**config.mk**
```make
export PLATFORM = asap7
export DESIGN_NAME = ram_arbiter
export DESIGN_NICKNAME = d
export VERILOG_FILES = /design/src/rtl/ram_arbiter_pkg.sv /design/src/rtl/ram_arb_buffer.sv /design/src/rtl/ram_arbiter.sv
export SDC_FILE = /design/constraint.sdc
export NUM_CORES = 1
export LEC_CHECK = 0
export BUFFER_PORTS_ARGS = -buffer_cell BUFx2_ASAP7_75t_R
export CORE_AREA = 1 1 15.9 23.5
export CORNER = WC
export DETAILED_ROUTE_END_ITERATION = 6
export DIE_AREA = 0 0 16.9 24.5
export PLACE_DENSITY_LB_ADDON = 0.08
export REMOVE_ABC_BUFFERS = 1
export SETUP_SLACK_MARGIN = 5.0
export SLEW_MARGIN = 15
export SYNTH_ARGS = -nofsm -noshare
export SYNTH_HDL_FRONTEND = slang
export SYNTH_SLANG_ARGS = --single-unit
```
**constraint.sdc**
```tcl
# times in ps, capacitances in fF
create_clock -name clock -period 380 [get_ports clock]
set_clock_uncertainty 15 [all_clocks]
set_input_delay 76 -clock clock [delete_from_list [all_inputs] [get_ports clock]]
set_output_delay 76 -clock clock [all_outputs]
set_load 1 [all_outputs]
```
**src/rtl/ram_arbiter_pkg.sv**
```systemverilog
// rtl/ram_arbiter_pkg.sv - configuration constants and shared types for ram_arbiter
//
// Package configure : build-time defaults (RAM_ARB_TIMEOUT feeds timeout_cycles).
// Package wires     : memory port records, arbiter state enum, arbiter register record.

package configure;

    // Default watchdog length in BUSY cycles (only used with RAM_ARB_TIMEOUT_EN).
    localparam int RAM_ARB_TIMEOUT = 1024;

endpackage

package wires;

    typedef struct packed {
        logic        mem_valid;
        logic        mem_instr;
        logic [31:0] mem_addr;
        logic [31:0] mem_wdata;
        logic [3:0]  mem_wstrb;
    } mem_in_type;

    typedef struct packed {
        logic        mem_ready;
        logic        mem_error;
        logic [31:0] mem_rdata;
    } mem_out_type;

    typedef enum logic [0:0] {
        IDLE = 1'b0,
        BUSY = 1'b1
    } ram_arb_state_type;

    typedef struct packed {
        ram_arb_state_type state;
        logic              owner;   // port whose transaction is in flight
        logic              last;    // last granted port, breaks ties
        mem_in_type        ram_in;  // registered request to the RAM
    } ram_arb_reg_type;

    // last=1 so that port 0 wins the first tie after reset.
    localparam ram_arb_reg_type RAM_ARB_REG_RESET = '{
        state:  IDLE,
        owner:  1'b0,
        last:   1'b1,
        ram_in: '0
    };

endpackage

```
**src/rtl/ram_arb_buffer.sv**
```systemverilog
// rtl/ram_arb_buffer.sv - one-entry request buffer for one arbiter port
//
// Ports:
//   clock, reset : clock and synchronous active-high reset
//   i_req        : requester request; captured whenever i_req.mem_valid=1
//   i_grant      : arbiter grants this port this cycle; clears o_pend
//   o_pend       : a captured request is waiting
//   o_req        : held request fields

module ram_arb_buffer
    import wires::*;
(
    input  logic       clock,
    input  logic       reset,
    input  mem_in_type i_req,
    input  logic       i_grant,
    output logic       o_pend,
    output mem_in_type o_req
);

    logic       r_pend;
    mem_in_type r_req;

    // A new valid wins over a grant on the same edge: the grant consumes the
    // old contents (already copied into ram_in) and the new request is kept.
    always_ff @(posedge clock) begin
        if (reset) begin
            r_pend <= 1'b0;
            r_req  <= '0;
        end else if (i_req.mem_valid) begin
            r_pend <= 1'b1;
            r_req  <= i_req;
        end else if (i_grant) begin
            r_pend <= 1'b0;
        end
    end

    assign o_pend = r_pend;
    assign o_req  = r_req;

endmodule

```
**src/rtl/ram_arbiter.sv**
```systemverilog
// rtl/ram_arbiter.sv - round-robin arbiter sharing one RAM port between two requesters
//
// Optional feature macro: RAM_ARB_TIMEOUT_EN (BUSY watchdog of timeout_cycles).
//
// Ports:
//   clock, reset       : clock and synchronous active-high reset
//   req0_in / req0_out : requester 0 request / response
//   req1_in / req1_out : requester 1 request / response
//   ram_in             : registered request to the RAM (mem_valid for one cycle)
//   ram_out            : RAM response, routed combinationally to the owner

module ram_arbiter
    import wires::*;
#(
    parameter int timeout_cycles = configure::RAM_ARB_TIMEOUT
) (
    input  logic        clock,
    input  logic        reset,
    input  mem_in_type  req0_in,
    output mem_out_type req0_out,
    input  mem_in_type  req1_in,
    output mem_out_type req1_out,
    output mem_in_type  ram_in,
    input  mem_out_type ram_out
);

    ram_arb_reg_type r_arb;
    ram_arb_reg_type w_arb;
    logic            w_pend0;
    logic            w_pend1;
    mem_in_type      w_buf0;
    mem_in_type      w_buf1;
    logic            w_grant0;
    logic            w_grant1;
    logic            w_busy;
    logic            w_done;
    logic            w_timeout;
    mem_out_type     w_rsp;

    ram_arb_buffer u_buf0 (
        .clock   (clock),
        .reset   (reset),
        .i_req   (req0_in),
        .i_grant (w_grant0),
        .o_pend  (w_pend0),
        .o_req   (w_buf0)
    );

    ram_arb_buffer u_buf1 (
        .clock   (clock),
        .reset   (reset),
        .i_req   (req1_in),
        .i_grant (w_grant1),
        .o_pend  (w_pend1),
        .o_req   (w_buf1)
    );

    assign w_busy = (r_arb.state == BUSY);
    // Ready seen in IDLE (e.g. after a reset mid-transaction) is ignored.
    assign w_done = w_busy && (ram_out.mem_ready || w_timeout);

`ifdef RAM_ARB_TIMEOUT_EN
    localparam int CW = $clog2(timeout_cycles) + 1;

    logic [CW-1:0] r_count;
    logic          r_timeout;

    // r_count equals the number of BUSY cycles since the issue cycle; the abort
    // response is registered so it appears the cycle after reaching the limit.
    always_ff @(posedge clock) begin
        if (reset) begin
            r_count   <= '0;
            r_timeout <= 1'b0;
        end else begin
            if (w_grant0 || w_grant1) begin
                r_count <= '0;
            end else if (w_busy && !ram_out.mem_ready) begin
                r_count <= r_count + 1'b1;
            end
            r_timeout <= w_busy && !ram_out.mem_ready && !r_timeout &&
                         (r_count == CW'(timeout_cycles - 1));
        end
    end

    assign w_timeout = r_timeout;
`else
    // No watchdog in this build: the abort condition can never hold.
    assign w_timeout = (timeout_cycles < 0);
`endif

    always_comb begin
        w_arb    = r_arb;
        w_grant0 = 1'b0;
        w_grant1 = 1'b0;
        if (w_busy) begin
            w_arb.ram_in.mem_valid = 1'b0;
        end
        if (w_done) begin
            w_arb.state = IDLE;
        end
        // Grant from IDLE or straight out of a completing transaction.
        if ((!w_busy || w_done) && (w_pend0 || w_pend1)) begin
            if (w_pend0 && (!w_pend1 || r_arb.last)) begin
                w_grant0 = 1'b1;
            end else begin
                w_grant1 = 1'b1;
            end
            w_arb.state            = BUSY;
            w_arb.owner            = w_grant1;
            w_arb.last             = w_grant1;
            w_arb.ram_in           = w_grant1 ? w_buf1 : w_buf0;
            w_arb.ram_in.mem_valid = 1'b1;
        end
    end

    always_ff @(posedge clock) begin
        if (reset) begin
            r_arb <= RAM_ARB_REG_RESET;
        end else begin
            r_arb <= w_arb;
        end
    end

    always_comb begin
        req0_out = '0;
        req1_out = '0;
        w_rsp    = ram_out;
        if (w_timeout) begin
            w_rsp = '{mem_ready: 1'b1, mem_error: 1'b1, mem_rdata: 32'h0};
        end
        if (w_done) begin
            if (r_arb.owner) begin
                req1_out = w_rsp;
            end else begin
                req0_out = w_rsp;
            end
        end
    end

    assign ram_in = r_arb.ram_in;

endmodule

```
Word level (Yosys, flattened, before mapping)
Cells that the tools add are included.

Logic and storage cells: 47. Input port bits: 176. Bits in registers: 213.

Reductions and logical operators: 12. Multiplexer cells: 17.

Operators with widths (number): $mux W34 (4); $mux W73 (1); $mux W69 (1); $mux W1 (11); $reduce_bool A2 Y1 (4); $logic_and A1 B1 Y1 (3); $logic_or A1 B1 Y1 (3); $logic_not A1 Y1 (2).

Logic depth before layout (Yosys ltp)
Gate-level depths: netlist (run 1).

Depth in word-level cells: 8. Gate-level depth with buffers: 6.

By module
Synthesis (run 1) repeated with hierarchy kept, for this count alone.

Cell total of the unflattened synthesis: 1392. Area, all modules: 163.311 µm².

Modules (own cells, without submodules): ram_arb_buffer (cells each 375, times used 2, area each 46.131 µm²); ram_arbiter (cells each 642, times used 1, area each 71.048 µm²).

Worst setup path before layout (run 1)
No wires, ideal clock.

Path kind: reg-to-output. From: register r_arb (netlist bit w_busy). To: output port req0_out[22] (netlist bit). Arrival time: 264.2 ps. Cell stages (with the launch flop): 5. Setup slack: 24.8 ps. Path buffers: 1. Cells stage by stage: DFFHQNx1 > INVx2 > AND3x1 > BUFx2 > AND2x2.

RTL lines: from (decl) (line ram_arbiter.sv:27) `ram_arb_reg_type r_arb;`; from (signal assigned) (line ram_arbiter.sv:120) `r_arb <= w_arb;`; to (decl) (line ram_arbiter.sv:20) `output mem_out_type req0_out,`.

==> results of run 1 <==
==> sequential cells by signal, summed over array words and instances (netlist names) <==
register,flops
u_buf0.o_req,69
r_arb,2
ram_in,70
u_buf1.o_req,69
u_buf0.o_pend,1
w_busy,1
u_buf1.o_pend,1
==> layout make-up <==
cell class                      instances  area (sq um)  share of cell area [%]
Tap cell                              166          4.84                    2.67
Sequential cell                       213          62.1                    34.2
Clock buffer                           19          4.65                    2.56
Clock inverter                          2         0.146                  0.0803
Inverter                               79          3.62                    1.99
Timing Repair Buffer                  523          46.0                    25.3
Multi-Input combinational cell        499          60.2                    33.2
==> through the flow <==
step	std cells	worst slack [ps]	TNS [ps]	hold WS (ps)
finish	1501	-88.2	-7342	9.76
detailed placement	1305	4.36	0	91.2
CTS	1476	-91.4	-5975	0.167
global placement	1305	5.35	0	90.8
floorplan	790	-568	-93988	54.3
global route	1501	-104	-9284	3.63
==> timing repair <==
item                       in CTS  in global routing
cloned                          6                 13
pin swaps                      22                 23
gates resized for setup       135                 61
hold buffers                  140                  1
hold endpoints to repair      139                  1
setup endpoints to repair      70                138
setup buffers                   4                 11
==> critical path: cells and delay by family, from the launching register on <==
family,cells,cell delay [ps]
simple gates,2,89
flops,1,87
buf+inv,3,86
==> cell families (layout without fill, tap and decap cells) <==
kind of cell | count (synthesis) | count (layout) | synth area share (%)
AND/OR/NAND/NOR | 283 | 284 | 19.6
buffers and inverters | 370 | 623 | 18.3
AO/OA/AOI/OAI | 215 | 215 | 19.8
flip-flops | 213 | 213 | 42.4
==> routing by layer <==
metal | global-route usage, % | wire, microns | up-vias
M7 | 0 | 0 | -
M6 | 0 | 0 | 0
M5 | 2.27 | 120 | 0
M4 | 2.83 | 309 | 119
M3 | 18.9 | 1610 | 551
M2 | 21.0 | 1320 | 5430
M1 | - | - | 3941
==> worst paths after layout <==
| kind | startpoint | end | slack, ps | cells past startpoint |
|---|---|---|---|---|
| worst max-delay path | w_busy | req1_out[20] | -88 | 5 |
| worst max register to register | w_busy | ram_in[25] | -32 | 7 |
| worst min register to register | u_buf1.o_req[45] | ram_in[45] | 82 | 2 |
| worst min-delay path | req0_in[69] | u_buf0.o_pend | 10 | 3 |
==> layout by cell type, fill, tap and decap left out <==
cell type / instances
BUFx2_ASAP7_75t_R: 410
DFFHQNx1_ASAP7_75t_R: 213
NAND2x1_ASAP7_75t_R: 139
OA211x2_ASAP7_75t_R: 139
BUFx6f_ASAP7_75t_R: 77
INVx1_ASAP7_75t_R: 74
OA222x2_ASAP7_75t_R: 69
NOR2x2_ASAP7_75t_R: 67
AND2x4_ASAP7_75t_R: 37
AND2x2_ASAP7_75t_R: 32
BUFx3_ASAP7_75t_R: 25
BUFx16f_ASAP7_75t_R: 10
BUFx12f_ASAP7_75t_R: 9
NOR2x1_ASAP7_75t_R: 5
OA21x2_ASAP7_75t_R: 4
BUFx8_ASAP7_75t_R: 4
INVx4_ASAP7_75t_R: 3
BUFx4f_ASAP7_75t_R: 3
BUFx10_ASAP7_75t_R: 3
INVx2_ASAP7_75t_R: 2
AND3x4_ASAP7_75t_R: 2
OR3x2_ASAP7_75t_R: 2
AO21x1_ASAP7_75t_R: 2
INVx3_ASAP7_75t_R: 2
AO221x2_ASAP7_75t_R: 1
BUFx4_ASAP7_75t_R: 1
==> power groups by stage <==
stage	Sequential, mW	Clock, mW	Combinational, mW
finish	0.587	0.375	0.242
global route	0.589	0.397	0.254
CTS	0.587	0.382	0.227
detailed placement	0.603	0	0.198
global placement	0.603	0	0.198
floorplan	0.600	0	0.138
==> results.md, run 1 <==
- Status: complete, but fails checks
- Failing checks: negative setup slack
- Row Count: 83
- Dominant cell by count in the synthesized netlist: BUFx2_ASAP7_75t_R
- Register clock-pin slew on the reported worst setup and hold paths: approximately 24 ps
- Vias in the first global route: 9563
- Critical path start-end classification: reg -> out
- Combinational Power Share: 20.1%
- First-pass GRT wire length: roughly 5000 microns
- All-Layer GR Usage: 9.24%
- Gate Count Post-Synth: 1081
- Portion of total power attributed to sequential cells: 48.7%
- GR Overflow Total: 0
- Critical path peak fanout: 6
- Average cell area after synthesis: 0.136 sq um
- Leak pwr: 2580 nW
- Final WS setup: -88.2 ps
- Startpoint Class: flop
- Average via count per standard cell: 6.69
- Unrepaired setup endpoints after global routing: yes
- Largest area contributor in the synthesized netlist: DFFHQNx1_ASAP7_75t_R
- Summed area of non-filler cells in the final layout: 182 sq um
- Remaining routing DRC violations: 0
- Placed wire-length estimate: 2220 microns
- Final count of pins violating max slew: 0
- Total number of H-tree levels: 1
- Die Outline Area: 414 sq um
- Source-to-sink clock delay at the later pin of the worst-skew pair: 112 ps
- Final count of hold timing violations: 0
- Largest stage delay, worst path: just under 90 ps
- Worst slew pin tran: 214 ps
- Core outline area: 333 sq um
- Die span in x: around 17 microns
- Crit path capture type: output port
- Flip-flop and latch count after synthesis: 213
- First drt pass iteration count: 4
- Routed length per instance: about 2.2 microns
- Class of the worst hold path: in -> reg
- Post-synthesis cell area: 147 sq um
- Violation count after the first detailed-route iteration: 177
- Fraction of final layout cells with drive strength greater than 1: between 60% and 70%
- Switching component of the power: 302 uW
- Area share of the largest cell type after synthesis: 42.4%
- Number of placed I/O pins: around 310
- Top cells by area in the synthesized netlist: DFFHQNx1_ASAP7_75t_R 42%, BUFx2_ASAP7_75t_R 12%, OA211x2_ASAP7_75t_R 11%
- Clock Path Buffers: 3
- Dominant register cell in the synthesized netlist: DFFHQNx1_ASAP7_75t_R
- Most instantiated cells after synthesis: 241 x BUFx2_ASAP7_75t_R, 213 x DFFHQNx1_ASAP7_75t_R, 139 x NAND2x1_ASAP7_75t_R, 139 x OA211x2_ASAP7_75t_R, 76 x INVx1_ASAP7_75t_R
- Synthesis warning total: 1
- Fin crit share: 123%
- Post-route antenna net violation count: 0
- Power density relative to cell area: about 6600 mW/mm^2
- Placer Congestion: 0.536
- Count of final setup violators: between 100 and 150
- Die Y: 24.5 microns
- Data arrival time at the worst-slack endpoint: 377 ps
- Post-layout net count: 1505
- Total length of routed wires: 3360 microns
- Largest net degree at the start of global routing: 39
- Tightest slew margin relative to the limit: 33.2%
- Core Util, Final: 54.6%
- Critical Path RT: 289 ps
- # clock sinks: 213
- CTS buffer count: 13
- Share of synthesized area occupied by flip-flops and latches: 42.4%
- Worst IR drop on VDD: roughly 3400 uV
- Final Total Pwr: around 1.2 mW
- Switching part of the total: 25.1%
- Port-buffer cells: 313
- Crit-path cells: INVx2 > AND3x4 > BUFx6f > AND2x2 > BUFx3
- DP Area: 156 sq um
- Internal power: 900 uW
- Share of async-settable or async-resettable flops after synthesis: 0%
- Fill cells: 1628
- Cell chosen for the clock root: BUFx8_ASAP7_75t_R
- Slowest cell on the critical path: DFFHQNx1_ASAP7_75t_R
- # diodes: 0
- Via total after detailed routing: roughly 10000
- CTS tree: built
- Max-cap viol count: 0
- Area Overhead vs Synth: 23.8%
- Achievable frequency: 2.14 GHz
- Effective utilization at floorplan: around 44%
- Clock network fraction of total power: 31.2%
- Min cycle time layout: roughly 470 ps
- Number of different library cells in the post-synthesis netlist: 20
Power figures use the tool's default switching activity.
==> run 2: changes to the inputs <==
--- a/config.mk
+++ b/config.mk
@@ -11,7 +11,6 @@
 export DETAILED_ROUTE_END_ITERATION = 6
 export DIE_AREA = 0 0 16.9 24.5
 export PLACE_DENSITY_LB_ADDON = 0.08
-export REMOVE_ABC_BUFFERS = 1
 export SETUP_SLACK_MARGIN = 5.0
 export SLEW_MARGIN = 15
 export SYNTH_ARGS = -nofsm -noshare
==> constraint.sdc (replaced) <==
# times in ps, capacitances in fF
create_clock -name clock -period 390 [get_ports clock]
set_clock_uncertainty 15 [all_clocks]
set_input_delay 78 -clock clock [delete_from_list [all_inputs] [get_ports clock]]
set_output_delay 78 -clock clock [all_outputs]
set_load 1 [all_outputs]
==> results.md, run 2 (same netlist as run 1, synthesis figures left out) <==
- Row Count: 83 (unchanged)
- Crit-path cells: INVx1 > AND3x4 > BUFx12f > AND2x2 > BUFx2
- Final Total Pwr: 1.21 mW (+0.63%)
- Min cycle time layout: 471 ps
- Core Util, Final: 53.4% (-1.1 points)
- Flip-flop count of the largest register, all copies and words added: 70 (unchanged)
- Largest stage delay, worst path: 94 ps (+7 ps)
- Effective utilization at floorplan: 44.1% (unchanged)
- Worst IR drop on VDD: 4360 uV (+28%)
- Unrepaired setup endpoints after global routing: yes
- Via total after detailed routing: 9884 (-1.6%)
- Post-Synthesis Net Count: 1257
- Data arrival time at the worst-slack endpoint: 378 ps (about the same)
- Total number of H-tree levels: 1 (unchanged)
- Failing checks: negative setup slack
- Remaining routing DRC violations: 0 (unchanged)
- Leading cell types in the layout, fill and taps excluded: 399 x BUFx2_ASAP7_75t_R, 213 x DFFHQNx1_ASAP7_75t_R, 139 x NAND2x1_ASAP7_75t_R, 139 x OA211x2_ASAP7_75t_R, 74 x INVx1_ASAP7_75t_R
- Post-route antenna net violation count: 0 (unchanged)
- CTS tree: built
- Number of placed I/O pins: 314 (unchanged)
- CTS buffer count: 13 (unchanged)
- Die Y: 24.5 microns (unchanged)
- Register-to-Register Path Depth: 7 (unchanged)
- Die span in x: 16.9 microns (unchanged)
- Placer Congestion: 0.548 (+2.2%)
- GR Overflow Total: 0 (unchanged)
- Largest net degree at the start of global routing: 42 (+7.7%)
- Fraction of final layout cells with drive strength greater than 1: 67.0% (-0.52 points)
- Average via count per standard cell: 6.68 (-0.17%)
- Die Outline Area: 414 sq um (unchanged)
- First-pass GRT wire length: 4940 microns (-1.1%)
- Source-to-sink clock delay at the later pin of the worst-skew pair: 114 ps (about the same)
- Area Overhead vs Synth: 21.3%
- Critical Path RT: 297 ps (+8 ps)
- Area occupied by multi-input gates: 59.2 sq um (-1.7%)
- Cell chosen for the clock root: BUFx8_ASAP7_75t_R
- Slowest cell on the critical path: DFFHQNx1_ASAP7_75t_R
- Worst slew pin tran: 234 ps (+19.9 ps)
- Fill cells: 1651 (+1.4%)
- Port-buffer cells: 313 (unchanged)
- Clock Path Buffers: 3 (unchanged)
- # diodes: 0 (unchanged)
- Leading cell type in the layout, fill and taps excluded: BUFx2_ASAP7_75t_R
- Final WS setup: -81.2 ps (+6.98 ps)
- Max-cap viol count: 0 (unchanged)
- Cell total after placement: 1305 (unchanged)
- Fin crit share: 121%
- # clock sinks: 213 (unchanged)
- Final count of hold timing violations: 0 (unchanged)
- Placed wire-length estimate: 2350 microns (+5.7%)
- Achievable frequency: about 2.1 GHz
- Total length of routed wires: 3400 microns (+1.3%)
- Hold Path Stages: 2 (-1)
- Class of the worst hold path: in -> reg
- Tightest slew margin relative to the limit: 27.0% (-6.2 points)
- Critical path peak fanout: 17 (+11)
- Violation count after the first detailed-route iteration: 203 (+15%)
- Non-filler cells in the finished layout: 1480 (-1.4%)
- Startpoint Class: flop
- First drt pass iteration count: 3 (-1)
- Crit path capture type: output port
- Register clock-pin slew on the reported worst setup and hold paths: 24 ps (about the same)
- Critical path start-end classification: reg -> out
- Post-layout net count: 1484 (-1.4%)
- Power density relative to cell area: 6820 mW/mm^2 (+2.8%)
- Vias in the first global route: 9368 (-2.0%)
- Final count of pins violating max slew: 0 (unchanged)
- Sequential cell area: 62.1 sq um (unchanged)
- All-Layer GR Usage: 9.31% (+0.068 points)
- Leak pwr: 2440 nW (-5.5%)
- Core outline area: 333 sq um (unchanged)
- Count of final setup violators: 133 (-3.6%)
- Status: complete, but fails checks
- Routed length per instance: 2.30 microns (+2.7%)
==> run 2: where the power goes <==
group	internal (mW)	switching [mW]	leakage, nW
clock	0.236	0.176	121
sequential	0.550	0.0216	592
combinational	0.127	0.0986	1730
total	0.913	0.297	2440
==> run 2: cell type report <==
| cell class | instances | share of cell area, % |
|---|---|---|
| clock buffer | 19 | 3.08 |
| clock inverter | 2 | 0.0984 |
| inverter | 79 | 2.03 |
| multi-input combinational | 498 | 33.3 |
| sequential | 213 | 34.9 |
| tap | 166 | 2.72 |
| timing repair buffer | 503 | 23.9 |
==> run 2: path summary, 6_finish.rpt <==
kind,from,endpoint,slack [ps]
worst max-delay path,r_arb[71],req1_out[12],-81
worst min-delay path,req1_in[18],u_buf1.o_req[18],5
worst max register to register,w_busy,ram_in[20],-27
worst min register to register,u_buf1.o_req[3],ram_in[3],81
==> run 2: repair_timing <==
item / CTS / global route
setup buffers: 3 / 6
gates resized for setup: 101 / 38
pin swaps: 9 / 9
hold endpoints to repair: 102 / 31
hold buffers: 103 / 31
endpoints found under the setup margin: 68 / 123
cloned: 5 / 6
==> run 2: worst max-delay path: cells and delay by family (launching register included) <==
family / cells / cell delay (ps)
buf+inv: 3 / 86
flops: 1 / 94
simple gates: 2 / 82
==> run 2: metal layers <==
metal | wire length, microns | vias up | GRT usage (%)
M5 | 207 | 0 | 3.16
M3 | 1670 | 489 | 20.0
M4 | 257 | 184 | 2.34
M1 | - | 3897 | -
M7 | 0 | - | 0
M6 | 0 | 0 | 0
M2 | 1260 | 5314 | 19.6
==> run 2: stage by stage <==
stage	TNS [ps]	worst slack [ps]	hold slack, ps	cell area [sq um]
floorplan	0	32.8	80.2	147
global placement	0	16.5	89.7	156
detailed placement	0	13.9	90.9	156
CTS	-5215	-82.2	0.0563	173
global route	-8404	-98.3	0.0277	178
finish	-6361	-81.2	4.70	178
==> run 3: changes to the inputs <==
--- a/config.mk
+++ b/config.mk
@@ -6,11 +6,13 @@
 export NUM_CORES = 1
 export LEC_CHECK = 0
 export BUFFER_PORTS_ARGS = -buffer_cell BUFx2_ASAP7_75t_R
+export CAP_MARGIN = 20
 export CORE_AREA = 1 1 15.9 23.5
 export CORNER = WC
 export DETAILED_ROUTE_END_ITERATION = 6
 export DIE_AREA = 0 0 16.9 24.5
 export PLACE_DENSITY_LB_ADDON = 0.08
+export RECOVER_POWER = 50
 export SETUP_SLACK_MARGIN = 5.0
 export SLEW_MARGIN = 15
 export SYNTH_ARGS = -nofsm -noshare
==> results.md, run 3 (same netlist as run 1, synthesis figures left out) <==
- Status: complete, but fails checks
- Failing checks: max-slew violations, negative setup slack
- M4 WL post-DR: 260 microns (+1.2%)
- Crit path capture type: output port
- Worst slew pin tran: 390 ps (+157 ps)
- Area Overhead vs Synth: 21.0%
- Post-layout net count: 1484 (unchanged)
- Final WS setup: -81.3 ps (-0.0539 ps)
- GR Overflow Total: 0 (unchanged)
- Critical path peak fanout: 17 (unchanged)
- CTS buffer count: 13 (unchanged)
- Port-buffer cells: 313 (unchanged)
- Tightest slew margin relative to the limit: -21.9% (-49 points)
- Routed length per instance: 2.30 microns (about the same)
- Die Outline Area: 414 sq um (unchanged)
- Flip-flop count of the largest register, all copies and words added: 70 (unchanged)
- Die span in x: 16.9 microns (unchanged)
- Fin crit share: 121% (about the same)
- Post-Synthesis Net Count: 1257 (unchanged)
- DP Area: 156 sq um (unchanged)
- Summed area of non-filler cells in the final layout: 177 sq um (-0.24%)
- Pre-CTS setup slack: 13.9 ps (unchanged)
- # clock sinks: 213 (unchanged)
- Achievable frequency: 2.12 GHz (about the same)
- Top routing layer in use: M5
- Min cycle time layout: 471 ps (+0.0539 ps)
- Critical path start-end classification: reg -> out
- Via total after detailed routing: 9893 (+0.091%)
- # diodes: 0 (unchanged)
- First drt pass iteration count: 3 (unchanged)
- Clock Path Buffers: 3 (unchanged)
- Number of placed I/O pins: 314 (unchanged)
- Worst IR drop on VDD: 4350 uV (-0.37%)
- Leak pwr: 2430 nW (-0.44%)
- Remaining routing DRC violations: 0 (unchanged)
- Register clock-pin slew on the reported worst setup and hold paths: 24 ps (about the same)
- Routed length on M3: 1670 microns (-0.18%)
- Largest net degree at the start of global routing: 42 (unchanged)
- Placer Congestion: 0.548 (unchanged)
- Effective utilization at floorplan: 44.1% (unchanged)
- Startpoint Class: flop
- Total length of routed wires: 3400 microns (about the same)
- Vias in the first global route: 9368 (unchanged)
- Final count of hold timing violations: 0 (unchanged)
- Source-to-sink clock delay at the later pin of the worst-skew pair: 114 ps (about the same)
- Placed wire-length estimate: 2350 microns (unchanged)
- Die Y: 24.5 microns (unchanged)
- M2 routed wirelength after detailed routing: 1260 microns (about the same)
- Post-route antenna net violation count: 0 (unchanged)
- Count of final setup violators: 242 (+82%)
- Leading cell type in the layout, fill and taps excluded: BUFx2_ASAP7_75t_R
- Fraction of final layout cells with drive strength greater than 1: 67.0% (-0.076 points)
- Violation count after the first detailed-route iteration: 191 (-5.9%)
- Final count of pins violating max slew: 42 (+42)
- First-pass GRT wire length: 4940 microns (unchanged)
- Average via count per standard cell: 6.68 (about the same)
- Unrepaired setup endpoints after global routing: yes
- All-Layer GR Usage: 9.31% (unchanged)
- Power density relative to cell area: 6830 mW/mm^2 (+0.19%)
- Class of the worst hold path: in -> reg
- Core Util, Final: 53.3% (-0.13 points)
- Data arrival time at the worst-slack endpoint: 378 ps (about the same)
- Max-cap viol count: 0 (unchanged)
- Row Count: 83 (unchanged)
- Leading cell types in the layout, fill and taps excluded: 404 x BUFx2_ASAP7_75t_R, 213 x DFFHQNx1_ASAP7_75t_R, 139 x NAND2x1_ASAP7_75t_R, 139 x OA211x2_ASAP7_75t_R, 75 x INVx1_ASAP7_75t_R
- CTS tree: built
- Critical Path RT: 297 ps (about the same)
- Core outline area: 333 sq um (unchanged)
- Cell chosen for the clock root: BUFx8_ASAP7_75t_R
- Total number of H-tree levels: 1 (unchanged)
run 3: cell types whose count changed in the layout (fill, tap and decap cells not counted):
cell and delta:
BUFx6f_ASAP7_75t_R -4, BUFx3_ASAP7_75t_R -1, BUFx4_ASAP7_75t_R +1, INVx1_ASAP7_75t_R +1
INVx4_ASAP7_75t_R -1, BUFx2_ASAP7_75t_R +5, BUFx8_ASAP7_75t_R -1
run 3: final timing paths:
kind / from / to / slack, ps / cells after the start
worst max-delay path: r_arb[71] / req1_out[12] / -81 / 5
worst max register to register: w_busy / ram_in[64] / -27 / 7
worst min-delay path: req1_in[18] / u_buf1.o_req[18] / 4 / 2
worst min register to register: u_buf1.o_req[3] / ram_in[3] / 81 / 2
run 3: where the power goes:
group / total [mW] / switching (mW) / internal, mW
logic: 0.226 / 0.0984 / 0.126
clock network: 0.413 / 0.177 / 0.236
registers: 0.572 / 0.0216 / 0.550
total: 1.21 / 0.296 / 0.912
run 3: stage by stage:
| stage | hold WS (ps) | total power, mW | cells | setup TNS, ps |
|---|---|---|---|---|
| floorplan | 80.2 | 0.761 | 1081 | 0 |
| global placement | 89.7 | 0.780 | 1305 | 0 |
| detailed placement | 90.9 | 0.781 | 1305 | 0 |
| CTS | 0.0563 | 1.21 | 1437 | -5215 |
| global route | 0.0277 | 1.24 | 1480 | -14703 |
| finish | 4.44 | 1.21 | 1480 | -9473 |
run 3: timing repair:
item,4_1_cts,5_1_grt
hold buffers,103,31
hold endpoints to repair,102,31
gates cloned,5,6
endpoints found under the setup margin,68,123
resized for setup,101,38
pin swaps,9,9
setup buffers,3,6
run 3: cell type report:
class	instances	area (sq um)
sequential	213	62.1
clock buffer	19	5.48
fill	1654	155
tap	166	4.84
timing repair buffer	503	42.0
clock inverter	2	0.175
multi-input combinational	498	59.2
inverter	79	3.57
run 3: worst max-delay path, cell delays in order (launching register included):
cell,delay (ps)
DFFHQNx1_ASAP7_75t_R,94
INVx1_ASAP7_75t_R,26
AND3x4_ASAP7_75t_R,50
BUFx12f_ASAP7_75t_R,33
AND2x2_ASAP7_75t_R,32
BUFx2_ASAP7_75t_R,28
run 3: layer usage:
layer | vias to the layer above | track usage, %
M3 | 504 | 20.0
M2 | 5313 | 19.6
M4 | 179 | 2.34
M5 | 0 | 3.16
M7 | - | 0
M6 | 0 | 0
M1 | 3897 | -
